--- src/rtl/multdiv_pkg.sv ---
// Shared types and constants for the iterative multiply/divide unit.
package multdiv_pkg;

    localparam int unsigned WIDTH   = 32;
    localparam int unsigned ITERS   = 32;
    localparam logic [31:0] MIN_INT = 32'h8000_0000;

    typedef enum logic [1:0] {
        StIdle,
        StMul,
        StDiv,
        StDone
    } state_e;

    // Two's-complement magnitude; MIN_INT maps to 2^31 read as unsigned.
    function automatic logic [WIDTH-1:0] abs_val(input logic [WIDTH-1:0] v);
        return v[WIDTH-1] ? (~v + WIDTH'(1)) : v;
    endfunction

endpackage

--- src/rtl/multdiv_if.sv ---
// Operand/command and result/status bundle between the execute stage and the unit.
interface multdiv_if;
    import multdiv_pkg::*;

    logic [WIDTH-1:0] data_operandA;
    logic [WIDTH-1:0] data_operandB;
    logic             ctrl_MULT;
    logic             ctrl_DIV;
    logic [WIDTH-1:0] data_result;
    logic             data_exception;
    logic             data_resultRDY;
    logic             busy;

    modport master (
        output data_operandA, data_operandB, ctrl_MULT, ctrl_DIV,
        input  data_result, data_exception, data_resultRDY, busy
    );

    modport slave (
        input  data_operandA, data_operandB, ctrl_MULT, ctrl_DIV,
        output data_result, data_exception, data_resultRDY, busy
    );

endinterface

--- src/rtl/multdiv_counter.sv ---
// Iteration counter: cleared at every start, saturates at ITERS, flags the last step.
module multdiv_counter
    import multdiv_pkg::*;
#(
    parameter int unsigned CNT_W = 6
) (
    input  logic clk_i,
    input  logic rst_ni,
    input  logic clr_i,
    input  logic en_i,
    output logic tc_o
);

    logic [CNT_W-1:0] cnt_q, cnt_d;

    // Count register
    always_ff @(posedge clk_i or negedge rst_ni) begin
        if (!rst_ni) begin
            cnt_q <= '0;
        end else begin
            cnt_q <= cnt_d;
        end
    end

    // Next count: clear wins, otherwise step up to ITERS and hold there
    always_comb begin
        cnt_d = cnt_q;
        if (clr_i) begin
            cnt_d = '0;
        end else if (en_i && (cnt_q < CNT_W'(ITERS))) begin
            cnt_d = cnt_q + CNT_W'(1);
        end
    end

    assign tc_o = (cnt_q == CNT_W'(ITERS - 1));

endmodule

--- src/rtl/multdiv_unit.sv ---
// Iterative signed 32-bit multiplier/divider sharing one shift register and one adder.
module multdiv_unit
    import multdiv_pkg::*;
#(
    parameter int unsigned CNT_W = 6
) (
    input  logic     clk,
    input  logic     reset_n,
    multdiv_if.slave bus
);

    state_e             state_q, state_d;
    logic               start_mul, start_div, start;
    logic               step_en, tc, div_zero, busy;
    logic [2*WIDTH-1:0] acc_q, acc_d, signed_acc;
    logic [WIDTH-1:0]   opb_q, opb_d, result_q, result_d;
    logic               neg_q, neg_d, is_mul_q, is_mul_d;
    logic               exc_q, exc_d, rdy_q, rdy_d;
    logic [WIDTH-1:0]   add_a, add_b;
    logic               add_cin;
    logic [WIDTH:0]     sum;
    logic               mul_ovf, div_ovf;

    // Both strobes high at once is not a command
    assign start_mul = bus.ctrl_MULT & ~bus.ctrl_DIV;
    assign start_div = bus.ctrl_DIV & ~bus.ctrl_MULT;
    assign start     = start_mul | start_div;
    assign step_en   = (state_q == StMul) || (state_q == StDiv);
    assign div_zero  = (opb_q == '0);

    multdiv_counter #(
        .CNT_W (CNT_W)
    ) u_counter (
        .clk_i  (clk),
        .rst_ni (reset_n),
        .clr_i  (start),
        .en_i   (step_en),
        .tc_o   (tc)
    );

    // State register
    always_ff @(posedge clk or negedge reset_n) begin
        if (!reset_n) begin
            state_q <= StIdle;
        end else begin
            state_q <= state_d;
        end
    end

    // Next state: a valid start always restarts, aborting any op in flight
    always_comb begin
        state_d = state_q;
        if (start) begin
            state_d = start_mul ? StMul : StDiv;
        end else begin
            unique case (state_q)
                StIdle: state_d = StIdle;
                StMul:  if (tc) state_d = StDone;
                StDiv: begin
                    if (div_zero) begin
                        state_d = StIdle;
                    end else if (tc) begin
                        state_d = StDone;
                    end
                end
                StDone:  state_d = StIdle;
                default: state_d = StIdle;
            endcase
        end
    end

    // FSM outputs
    always_comb begin
        busy = (state_q != StIdle);
    end

    // Shared 33-bit adder: add multiplicand (MUL) or subtract divisor (DIV)
    always_comb begin
        add_a   = is_mul_q ? acc_q[2*WIDTH-1:WIDTH] : acc_q[2*WIDTH-2:WIDTH-1];
        add_b   = is_mul_q ? opb_q : ~opb_q;
        add_cin = ~is_mul_q;
        sum     = {1'b0, add_a} + {1'b0, add_b} + {{WIDTH{1'b0}}, add_cin};
    end

    // Sign fix-up and overflow detection on the finished magnitude
    always_comb begin
        signed_acc = neg_q ? ('0 - acc_q) : acc_q;
        mul_ovf    = ~((&signed_acc[2*WIDTH-1:WIDTH-1]) | ~(|signed_acc[2*WIDTH-1:WIDTH-1]));
        // Only a positive quotient of magnitude 2^31 (MIN_INT / -1) overflows
        div_ovf    = ~neg_q & (acc_q[WIDTH-1:0] == MIN_INT);
    end

    // Datapath next values
    always_comb begin
        acc_d    = acc_q;
        opb_d    = opb_q;
        neg_d    = neg_q;
        is_mul_d = is_mul_q;
        result_d = result_q;
        exc_d    = exc_q;
        rdy_d    = 1'b0;
        if (start) begin
            acc_d    = {{WIDTH{1'b0}}, abs_val(bus.data_operandA)};
            opb_d    = abs_val(bus.data_operandB);
            neg_d    = bus.data_operandA[WIDTH-1] ^ bus.data_operandB[WIDTH-1];
            is_mul_d = start_mul;
        end else begin
            unique case (state_q)
                StMul: begin
                    // Shift-add: low half holds the remaining multiplier bits
                    acc_d = acc_q[0] ? {sum, acc_q[WIDTH-1:1]} : {1'b0, acc_q[2*WIDTH-1:1]};
                end
                StDiv: begin
                    if (div_zero) begin
                        result_d = '0;
                        exc_d    = 1'b1;
                        rdy_d    = 1'b1;
                    end else begin
                        // Restoring step: carry out set means the trial subtract fit
                        acc_d = sum[WIDTH] ? {sum[WIDTH-1:0], acc_q[WIDTH-2:0], 1'b1}
                                           : {acc_q[2*WIDTH-2:0], 1'b0};
                    end
                end
                StDone: begin
                    result_d = signed_acc[WIDTH-1:0];
                    exc_d    = is_mul_q ? mul_ovf : div_ovf;
                    rdy_d    = 1'b1;
                end
                default: ;
            endcase
        end
    end

    // Datapath and result registers
    always_ff @(posedge clk or negedge reset_n) begin
        if (!reset_n) begin
            acc_q    <= '0;
            opb_q    <= '0;
            neg_q    <= 1'b0;
            is_mul_q <= 1'b0;
            result_q <= '0;
            exc_q    <= 1'b0;
            rdy_q    <= 1'b0;
        end else begin
            acc_q    <= acc_d;
            opb_q    <= opb_d;
            neg_q    <= neg_d;
            is_mul_q <= is_mul_d;
            result_q <= result_d;
            exc_q    <= exc_d;
            rdy_q    <= rdy_d;
        end
    end

    assign bus.data_result    = result_q;
    assign bus.data_exception = exc_q;
    assign bus.data_resultRDY = rdy_q;
    assign bus.busy           = busy;

endmodule
--- src/flat_wrapper.sv ---
// flat-port wrapper written by rule: the top's interface ports become plain ports
module multdiv_unit_flat import multdiv_pkg::*;
#(
    parameter int unsigned CNT_W = 6
)
  (clk, reset_n, bus_data_operandA, bus_data_operandB, bus_ctrl_MULT, bus_ctrl_DIV, bus_data_result, bus_data_exception, bus_data_resultRDY, bus_busy);
  multdiv_if bus_i ();
  input  logic clk;
  input  logic reset_n;
  input wire logic [$bits(bus_i.data_operandA)-1:0] bus_data_operandA;
  input wire logic [$bits(bus_i.data_operandB)-1:0] bus_data_operandB;
  input wire logic [$bits(bus_i.ctrl_MULT)-1:0] bus_ctrl_MULT;
  input wire logic [$bits(bus_i.ctrl_DIV)-1:0] bus_ctrl_DIV;
  output wire logic [$bits(bus_i.data_result)-1:0] bus_data_result;
  output wire logic [$bits(bus_i.data_exception)-1:0] bus_data_exception;
  output wire logic [$bits(bus_i.data_resultRDY)-1:0] bus_data_resultRDY;
  output wire logic [$bits(bus_i.busy)-1:0] bus_busy;
  assign bus_i.data_operandA = bus_data_operandA;
  assign bus_i.data_operandB = bus_data_operandB;
  assign bus_i.ctrl_MULT = bus_ctrl_MULT;
  assign bus_i.ctrl_DIV = bus_ctrl_DIV;
  assign bus_data_result = bus_i.data_result;
  assign bus_data_exception = bus_i.data_exception;
  assign bus_data_resultRDY = bus_i.data_resultRDY;
  assign bus_busy = bus_i.busy;
  multdiv_unit #(.CNT_W(CNT_W)) u_core (.clk(clk), .reset_n(reset_n), .bus(bus_i));
endmodule
--- config.mk ---
export PLATFORM = ihp-sg13g2
export DESIGN_NAME = multdiv_unit_flat
export DESIGN_NICKNAME = d
export VERILOG_FILES = /design/src/rtl/multdiv_pkg.sv /design/src/rtl/multdiv_if.sv /design/src/rtl/multdiv_counter.sv /design/src/rtl/multdiv_unit.sv /design/src/flat_wrapper.sv
export SDC_FILE = /design/constraint.sdc
export NUM_CORES = 1
export LEC_CHECK = 0
export BUFFER_PORTS_ARGS = -buffer_cell sg13g2_buf_1
export CAP_MARGIN = 10
export CELL_PAD_IN_SITES_DETAIL_PLACEMENT = 2
export CELL_PAD_IN_SITES_GLOBAL_PLACEMENT = 2
export CORE_MARGIN = 20
export CORE_UTILIZATION = 35
export DETAILED_ROUTE_END_ITERATION = 7
export PLACE_DENSITY = 0.87
export REMOVE_ABC_BUFFERS = 1
export SLEW_MARGIN = 20
export SYNTH_ARGS = -nofsm -noshare
export SYNTH_HDL_FRONTEND = slang
export SYNTH_HIERARCHICAL = 1
export SYNTH_SLANG_ARGS = --single-unit
--- constraint.sdc ---
create_clock -name clk -period 2.1 [get_ports clk]
set_input_delay 0.315 -clock clk [delete_from_list [all_inputs] [get_ports clk]]
set_output_delay 0.315 -clock clk [all_outputs]
set_load 0.01 [all_outputs]
==> reports/results.ini, run 1 <==
[die]
chip_width_um = 308.7
io_pins = 103
area_of_the_die_sq_um = 95310
n_tap_cell = 0
fp-row-count = 70
fp.dieH_um = 308.7
initial_utilization = 0.3560
floorplan.core_area_sq_um = 71000

[synthesis]
synth_cells = 2025
yosysWarnings = 5
synth.area.mux_share = 0.04739
synth_xor_xnor_area_share = 0.09535
area_of_the_mapped_netlist_sq_um = 25270
post_synth.cell_area_avg_sq_um = 12.48
netlist.top_cell.by_area = dfrbpq_1
synthDistinctLibCells = 34
synthFlopType = dfrbpq_1
simple_logic_cell_fraction_of_the_synthesized_area = 0.2668
seq_cells_post_synth = 140
dominant_combinational_cell_family_by_area_after_synthesis = simple AND/OR/NAND/NOR gates
synth-seq-area-share = 0.2714
synth_top_cells_by_area = dfrbpq_1 (27%), o21ai_1 (11%), nand2_1 (7.2%), buf_1 (5.6%), xnor2_1 (4.8%)
synth_compound_gate_area_share = 0.2082
yosys.area.top_type_share = 0.2714

[sta]
fin_crit_ns = 2.683
final-setup-viol-count = 44
timing.final.hold_violations = 0
skew_ns = 0.01632
slew_violations = 0
grt_setup_unrepaired = yes
min_period_over_period = 1.278
fin_tns_setup_ns = -14.91
timing_worst_slew_pin_value_ns = 0.4095
fin_worst_hold_slack_ns = 0.1523
fmaxAchievable_mhz = 372.7
pins_over_their_fanout_limit = 1
setup_slack_ns = -0.5830
max-slew-margin-rel = 0.8367

[setup_path]
setup.worst_path.start_class = register
worst_setup_path_startpoint = u_core/acc_q[52]
required_time_worst_endpoint_ns = 2.32
r2r_end = u_core/acc_q[59]
worstSetupEndpointType = register
worst-endpoint-arrival_ns = 2.90
reg2reg_slack_ns = -0.58
rr_startpoint = u_core/acc_q[52]
worst_r2r_path_depth = 12
path_class = register to register
crit_path_max_fanout = 7

[clock_tree]
clock_path_buffers = 3
ctsRootBufferMaster = buf_8
cts-buffers-inserted = 49
cts_hold_bufs = 0
tritoncts_clock_tree = done
clkTransAtPathRegs_ns = 0.03
clock-sinks = 140
clkLatencyLatePin_ns = 0.40
htreeDepth = 5

[route]
drt_pass1_iterations = 5
first_iter_violations = 2408
route.antenna.remaining_nets = 0
avgRoutedWirePerCell_um = 46.40
drc_errors = 0
route.final.wire_length_um = 116500
vias = 19769
post_drt_via_cell_ratio = 7.873

[power_and_ir_drop]
power_per_cell_area_nw_per_um2 = 596.6
leakage_uw = 2.634
vdd.ir_drop.worst_mv = 16.43

[place]
numPlacedInstances = 2362
io_buffers = 102
gp_congestion = 0.4977
dpl.hpwl_um = 69980

[global_route]
wire_length_of_the_first_global_routing_pass_um = 157200
grt_max_degree = 17
grt_usage = 0.1475
global_route.usage.metal4 = 0.04801
antenna_violations_before_repair = 0
use_metal3 = 0.1753
metal2_usage = 0.3953
grt_pass1_vias = 18256
grt_overflow = 0
layer_carrying_the_most_global_route_usage = Metal2

[min_path]
worst_hold_path.num_cells = 3
worst_hold_class = input port to register
whs_endpoint = u_core/opb_q[20]
timing.hold.worst.start = bus_data_operandB[20]

[final_layout]
area_delta_synth_final_pct = 22.69
fin_nets = 2569
layout.core_utilization = 0.4367
layout_common_cells = buf_1 (561), o21ai_1 (309), nand2_1 (243)
antenna_cells = 0
layout.cells.non_filler = 2511
fill_cells = 4900
layout-drive-gt1-share = 0.1179
layout.cells.most_common = buf_1

[flow_run]
max_cap_violations = 0

[run_status]
failed_checks = fanout limit, setup timing
outcome = finished with violations

## cell type report
type / count / area [sq um] / area share
inverter: 70 / 386.5 / 0.01246
clock inverter: 12 / 65.32 / 0.002107
sequential: 140 / 6889 / 0.2222
multi-input combinational: 1541 / 16000 / 0.5161
clock buffer: 49 / 1504 / 0.04851
timing repair buffer: 699 / 6158 / 0.1986
## metal layers
layer,wire length (um),part of all wire
Metal5,189,0.0016
Metal3,39130,0.34
Metal4,20890,0.18
Metal2,56310,0.48
## kinds of logic after synthesis
family | after synthesis
AOI/OAI and AO/OA | 537
xor gates and xnor gates | 166
buffers and inverters | 344
DFF | 140
muxes | 66
and+or+nand+nor | 772
## power breakdown
part           internal, uW  switching (uW)  total [uW]
registers              4610             635        5250
clock network          2290            1270        3560
logic                  3670            6020        9690
## how the worst max path moves through the flow
stage                                            to  slack (ns)  depth (start not counted)
after floorplan                    u_core/acc_q[60]       -2.46                         11
after global placement             u_core/acc_q[61]       -0.07                         17
after detailed placement           u_core/acc_q[59]       -0.29                         17
after CTS                 u_core/bus.data_exception       -0.24                         12
after global routing               u_core/acc_q[59]       -0.62                         12
final                              u_core/acc_q[59]       -0.58                         12
## cells in the mapped netlist (8+ instances only)
cell,instances
and3_1,10
nor4_2,8
nand3_1,79
nand4_1,32
or4_1,10
nor3_1,50
xor2_1,82
inv_1,70
and2_1,31
a21oi_1,117
nor4_1,21
xnor2_1,84
nor2_1,123
a22oi_1,42
nor2b_1,49
o21ai_1,309
or2_1,28
dfrbpq_1,140
buf_2,43
nand2b_1,48
buf_4,24
or3_1,16
mux2_1,66
nand2_1,252
a21o_1,33
buf_1,196
a221oi_1,35
buf_8,11
## critical path, cell delays in order (launching register included)
cell	delay, ns
dfrbpq_1	0.32
inv_1	0.16
mux2_1	0.19
xnor2_1	0.15
or2_1	0.17
a221oi_1	0.23
buf_1	0.19
nand4_1	0.15
o21ai_1	0.18
xor2_1	0.18
mux2_1	0.19
mux2_1	0.18
o21ai_1	0.22
## stage by stage
step | instance area [sq um] | setup WS, ns | power [uW]
floorplan | 22850 | -2.457 | 9268
global placement | 27790 | -0.06727 | 11920
detailed placement | 27790 | -0.2872 | 12630
CTS | 30300 | -0.2445 | 17080
global route | 31010 | -0.6216 | 19130
finish | 31010 | -0.5830 | 18500
## registers in the layout, indices dropped and copies added, names as in the netlist
signal	cells
u_core/bus.data_result	32
u_core/is_mul_q	1
u_core/bus.data_resultRDY	1
u_core/u_counter/cnt_q	6
u_core/neg_q	1
u_core/bus.data_exception	1
u_core/state_q	2
u_core/acc_q	64
u_core/opb_q	32
## timing repair
action | in CTS | in global routing
pin swaps | 80 | 50
resized for setup | 109 | 78
setup buffers | 55 | 41
endpoints found under the setup margin | 60 | 96
Power figures use the tool's default switching activity.
==> inputs of run 2 (changes only) <==
- CORE_MARGIN: 20 -> 17
==> reports/results.ini, run 2 (synthesis gave the netlist of run 1 again) <==
[route]
first_iter_violations = 2079  ; -14%
avgRoutedWirePerCell_um = 45.97  ; -0.93%
route.final.wire_length_um = 116200  ; -0.30%
vias = 19598  ; -0.86%
post_drt_via_cell_ratio = 7.755  ; -1.5%
drt_pass1_iterations = 5  ; unchanged
drc_errors = 0  ; unchanged
route.antenna.remaining_nets = 0  ; unchanged

[final_layout]
top_register = u_core/acc_q
layout-drive-gt1-share = 0.1235  ; +0.005585
layout.cells.most_common = buf_1
layout.core_utilization = 0.4405  ; +0.003782
fin_nets = 2585  ; +0.62%
antenna_cells = 0  ; unchanged
fill_cells = 4938  ; +0.78%
area_delta_synth_final_pct = 23.75
finish.instance_area_sq_um = 31270  ; +0.87%
layout_common_cells = buf_1 (564), o21ai_1 (309), nand2_1 (243)
flip_flop_count_of_the_largest_register_all_copies_and_words_added = 64  ; unchanged

[global_route]
grt_pass1_vias = 18239  ; -0.093%
antenna_violations_before_repair = 0  ; unchanged
metal2_usage = 0.3970  ; +0.001637
grt_overflow = 0  ; unchanged
grt_max_degree = 17  ; unchanged
grt_usage = 0.1470  ; -0.0005308
global_route.usage.metal4 = 0.04511  ; -0.002898
wire_length_of_the_first_global_routing_pass_um = 154300  ; -1.9%
layer_carrying_the_most_global_route_usage = Metal2
use_metal3 = 0.1742  ; -0.001055

[place]
io_buffers = 102  ; unchanged
dpl-instance-area_sq_um = 27810  ; about the same
gp_congestion = 0.4988  ; +0.22%
post-place-ws_ns = -0.3567  ; -0.06958 ns
dpl.hpwl_um = 69540  ; -0.63%

[power_and_ir_drop]
leakage_uw = 2.610  ; -0.89%
p_clk_frac = 0.193  ; about the same
power_frac_seq = 0.288  ; +0.004
vdd.ir_drop.worst_mv = 14.73  ; -10%
combinational_share_of_power = 0.519  ; -0.005
internal_power_uw = 10540  ; -0.19%
power_per_cell_area_nw_per_um2 = 585.6  ; -1.8%
switching_power_uw = 7767  ; -2.1%
sw_frac_of_total = 0.4241  ; -0.004661

[sta]
max-slew-margin-rel = 0.7564  ; -0.08033
final-setup-viol-count = 34  ; -23%
setup_slack_ns = -0.6197  ; -0.03675 ns
timing_worst_slew_pin_value_ns = 0.6109  ; +0.2014 ns
fin_tns_setup_ns = -17.16  ; -2.251 ns
min_period_over_period = 1.295  ; +0.01750
grt_setup_unrepaired = yes
fin_crit_ns = 2.720  ; +0.03675 ns
slew_violations = 0  ; unchanged
skew_ns = 0.01820  ; +0.001874 ns
fmaxAchievable_mhz = 367.7  ; -1.4%
pins_over_their_fanout_limit = 1  ; unchanged
timing.final.hold_violations = 0  ; unchanged

[setup_path]
cpMostUsedCell = buf_1
path_cells = buf_2 -> nand4_1 -> and4_1 -> nand4_1 -> buf_1 -> a221oi_1 -> buf_2 -> buf_2 -> o21ai_1 -> buf_2 -> buf_1 -> buf_1 -> buf_1 -> buf_1 -> buf_1 -> buf_2 -> xor2_1 -> mux2_1 -> nand2_2 -> nand3_1
critical_path.n_buffers_inverters = 11  ; +9
cpPeakStageDelay_ns = 0.23  ; -0.09 ns
worstSetupEndpointType = register
setup.worst_path.start_class = register
worst-endpoint-arrival_ns = 2.95  ; +0.05 ns
required_time_worst_endpoint_ns = 2.33  ; about the same
path_class = register to register
crit_path_max_fanout = 5  ; -2
cell_class_contributing_the_biggest_share_of_worst_path_delay = buffers and inverters
crit_slowest_cell = nand4_1

[die]
area_of_the_die_sq_um = 91640  ; -3.8%
chip_width_um = 302.7  ; -1.9%
n_tap_cell = 0  ; unchanged
floorplan.core_area_sq_um = 71000  ; unchanged
io_pins = 103  ; unchanged
initial_utilization = 0.3560  ; unchanged
fp.dieH_um = 302.7  ; -1.9%
fp-row-count = 70  ; unchanged

[clock_tree]
clkLatencyLatePin_ns = 0.40  ; about the same
clkTransAtPathRegs_ns = 0.03  ; about the same
tritoncts_clock_tree = done
clock-sinks = 140  ; unchanged
cts-buffers-inserted = 49  ; unchanged
htreeDepth = 5  ; unchanged
clock_path_buffers = 3  ; unchanged
cts_hold_bufs = 0  ; unchanged
ctsRootBufferMaster = buf_8

[flow_run]
max_cap_violations = 0  ; unchanged

[run_status]
failed_checks = fanout limit, setup timing
outcome = finished with violations

[min_path]
worst_hold_class = input port to register

-- run 2: power groups by stage --
stage	sequential [uW]	combinational [uW]	clock (uW)
5_1_grt	5320	9970	3680
3_5_place_dp	5150	7380	0
3_3_place_gp	5080	6710	0
6_report	5270	9510	3540
4_1_cts	5180	8290	3440
2_1_floorplan	5410	3860	0
-- run 2: repair_timing --
action / in CTS / in global routing
setup buffers: 63 / 49
resized for setup: 123 / 89
pin swaps: 88 / 75
endpoints found under the setup margin: 96 / 67
-- run 2: layout make-up --
cell class	count	area (sq um)	share of cell area
sequential	140	6891	0.2203
clock inverter	12	65.32	0.002089
multi-input combinational	1541	16030	0.5127
timing repair buffer	715	6392	0.2044
clock buffer	49	1504	0.04809
inverter	70	388.3	0.01242
-- run 2: layer usage --
layer,routed length (um),part of all wire,vias to the layer above
Metal1,-,-,7982
Metal2,57530,0.50,9745
Metal3,38730,0.33,1831
Metal4,19680,0.17,40
Metal5,228,0.0020,-
-- run 2: final timing paths --
check	start	endpoint	slack (ns)	cells after the start
setup reg to reg	u_core/acc_q[36]	u_core/acc_q[43]	-0.62	20
max in group asynchronous	reset_n	u_core/opb_q[3]	1.13	3
setup / recovery	u_core/acc_q[36]	u_core/acc_q[43]	-0.62	20
hold reg to reg	u_core/bus.data_result[12]	u_core/bus.data_result[12]	0.28	2
hold / removal	bus_data_operandB[22]	u_core/opb_q[22]	0.16	3
min in group asynchronous	reset_n	u_core/acc_q[46]	0.34	1
-- run 2: per-stage QoR --
stage	hold slack, ns	instances	total power (uW)
global route	0.1289	2527	18970
CTS	0.1499	2486	16910
finish	0.1608	2527	18310
floorplan	0.2872	1751	9268
detailed placement	0.2754	2366	12530
global placement	0.2701	2366	11790
-- run 2: worst min-delay path, delay by kind of cell --
kind                   cells  cell delay (ns)
XOR/XNOR                   1             0.09
buffers and inverters      1             0.07
AO/OA/AOI/OAI              1             0.05
==> inputs of run 3 (changes only) <==
- SKIP_LAST_GASP: not set -> 1
==> reports/results.ini, run 3 (synthesis gave the netlist of run 1 again) <==
[run_status]
outcome = finished with violations
failed_checks = fanout limit, setup timing

[global_route]
grt_overflow = 0  ; unchanged
grt_pass1_vias = 18169  ; -0.38%
grt_max_degree = 17  ; unchanged
wire_length_of_the_first_global_routing_pass_um = 152900  ; -0.89%
antenna_violations_before_repair = 0  ; unchanged
grt_usage = 0.1458  ; -0.001186

[setup_path]
cpPeakStageDelay_ns = 0.29  ; +0.06 ns
crit_path_max_fanout = 8  ; +3
worstSetupEndpointType = register
critical_path.n_buffers_inverters = 2  ; -9
path_class = register to register
setup.worst_path.start_class = register
crit_slowest_cell = nor4_2
path_cells = buf_8 -> nor3_1 -> nand3_1 -> nor4_2 -> nand3_1 -> or4_1 -> nor4_2 -> buf_2 -> nor2_1 -> mux2_2 -> nand4_1 -> a21oi_1 -> a21oi_2
worst-endpoint-arrival_ns = 2.99  ; +0.04 ns
required_time_worst_endpoint_ns = 2.37  ; +0.04 ns
cell_class_contributing_the_biggest_share_of_worst_path_delay = simple AND/OR/NAND/NOR gates

[sta]
pins_over_their_fanout_limit = 1  ; unchanged
slew_violations = 0  ; unchanged
final-setup-viol-count = 45  ; +32%
fmaxAchievable_mhz = 367.3  ; -0.12%
min_period_over_period = 1.297  ; +0.001498
grt_setup_unrepaired = yes
fin_crit_ns = 2.723  ; +0.003145 ns
skew_ns = 0.01923  ; +0.001039 ns
max-slew-margin-rel = 0.7631  ; +0.006731
timing.final.hold_violations = 0  ; unchanged
setup_slack_ns = -0.6229  ; -0.003145 ns
timing_worst_slew_pin_value_ns = 0.5940  ; -0.01688 ns

[route]
route.antenna.remaining_nets = 0  ; unchanged
first_iter_violations = 2265  ; +8.9%
drt_pass1_iterations = 5  ; unchanged
routedLengthmetal2_um = 55770  ; -3.1%
route.final.wire_length_um = 114100  ; -1.8%
drc_errors = 0  ; unchanged
wl_metal4_um = 20210  ; +2.7%
avgRoutedWirePerCell_um = 45.40  ; -1.2%
post_drt_via_cell_ratio = 7.755  ; about the same
vias = 19488  ; -0.56%
metal3_length_um = 38020  ; -1.8%

[power_and_ir_drop]
internal_power_uw = 10450  ; -0.85%
leakage_uw = 2.626  ; +0.62%
sw_frac_of_total = 0.4262  ; +0.002069
power_frac_seq = 0.289  ; about the same
power_per_cell_area_nw_per_um2 = 587.6  ; +0.35%
switching_power_uw = 7766  ; about the same
vdd.ir_drop.worst_mv = 17.04  ; +16%
combinational_share_of_power = 0.516  ; -0.003
total_power_uw = 18220  ; -0.50%
p_clk_frac = 0.195  ; +0.002

[die]
n_tap_cell = 0  ; unchanged
io_pins = 103  ; unchanged
chip_width_um = 302.7  ; unchanged
area_of_the_die_sq_um = 91640  ; unchanged
initial_utilization = 0.3560  ; unchanged
fp-row-count = 70  ; unchanged
fp.dieH_um = 302.7  ; unchanged
floorplan.core_area_sq_um = 71000  ; unchanged

[clock_tree]
tritoncts_clock_tree = done
clock-sinks = 140  ; unchanged
clock_path_buffers = 3  ; unchanged
ctsRootBufferMaster = buf_8
cts-buffers-inserted = 49  ; unchanged
htreeDepth = 5  ; unchanged
clkTransAtPathRegs_ns = 0.03  ; about the same
clkLatencyLatePin_ns = 0.41  ; about the same

[final_layout]
top_register = u_core/acc_q
layout-drive-gt1-share = 0.1146  ; -0.008863
area_delta_synth_final_pct = 22.71
layout.cells.most_common = buf_1
antenna_cells = 0  ; unchanged
finish.instance_area_sq_um = 31010  ; -0.84%
layout_common_cells = buf_1 (564), o21ai_1 (309), nand2_1 (245)
fill_cells = 4922  ; -0.32%
fin_nets = 2571  ; -0.54%
flip_flop_count_of_the_largest_register_all_copies_and_words_added = 64  ; unchanged

[place]
dpl.hpwl_um = 69540  ; unchanged
dpl-instance-area_sq_um = 27810  ; unchanged
io_buffers = 102  ; unchanged
post-place-ws_ns = -0.3567  ; unchanged
gp_congestion = 0.4988  ; unchanged

[min_path]
worst_hold_class = input port to register

[flow_run]
max_cap_violations = 0  ; unchanged

[run 3: metal layers]
metal,part of all wire,up-vias,global-route usage
Metal5,0.00077,-,0
Metal4,0.18,14,0.04779
Metal3,0.33,1899,0.1746
Metal2,0.49,9621,0.3897
Metal1,-,7954,-
[run 3: cell type report]
cell class                      count  area [sq um]  share of cell area
Multi-Input combinational cell   1541         16010              0.5163
Sequential cell                   140          6882              0.2219
Timing Repair Buffer              701          6162              0.1987
Clock buffer                       49          1504             0.04850
Inverter                           70         386.5             0.01246
Clock inverter                     12         65.32            0.002106
[run 3: final timing paths]
check	start	end	slack, ns	cells after the start
hold / removal	bus_data_operandB[30]	u_core/opb_q[30]	0.16	3
hold reg to reg	u_core/bus.data_result[12]	u_core/bus.data_result[12]	0.28	2
setup reg to reg	u_core/acc_q[38]	u_core/bus.data_exception	-0.62	13
min in group asynchronous	reset_n	u_core/acc_q[46]	0.34	1
max in group asynchronous	reset_n	u_core/opb_q[7]	1.10	3
setup / recovery	u_core/acc_q[38]	u_core/bus.data_exception	-0.62	13
[run 3: repair_timing]
action,4_1_cts,5_1_grt
setup endpoints to repair,96,68
resized for setup,117,68
hold buffers,0,0
pin swaps,87,71
setup buffers,63,43
[run 3: tightest hold or removal path: stages]
cell and delay (ns):
buf_1 0.07, xnor2_1 0.09, o21ai_1 0.05
[run 3: through the flow]
stage               setup TNS (ns)    util  hold slack (ns)  instances
floorplan                  -136.39       -           0.2872       1751
global placement            -1.955  0.3917           0.2701       2366
detailed placement          -14.43  0.3917           0.2754       2366
CTS                         -6.593  0.4290           0.1499       2486
global route                -22.02  0.4368           0.1388       2513
finish                      -15.51  0.4368           0.1590       2513
[run 3: power groups by stage]
stage               Clock, uW  Combinational [uW]  Sequential (uW)
global route             3700                9880             5320
detailed placement          0                7380             5150
CTS                      3440                8280             5180
finish                   3550                9410             5260
global placement            0                6710             5080
floorplan                   0                3860             5410
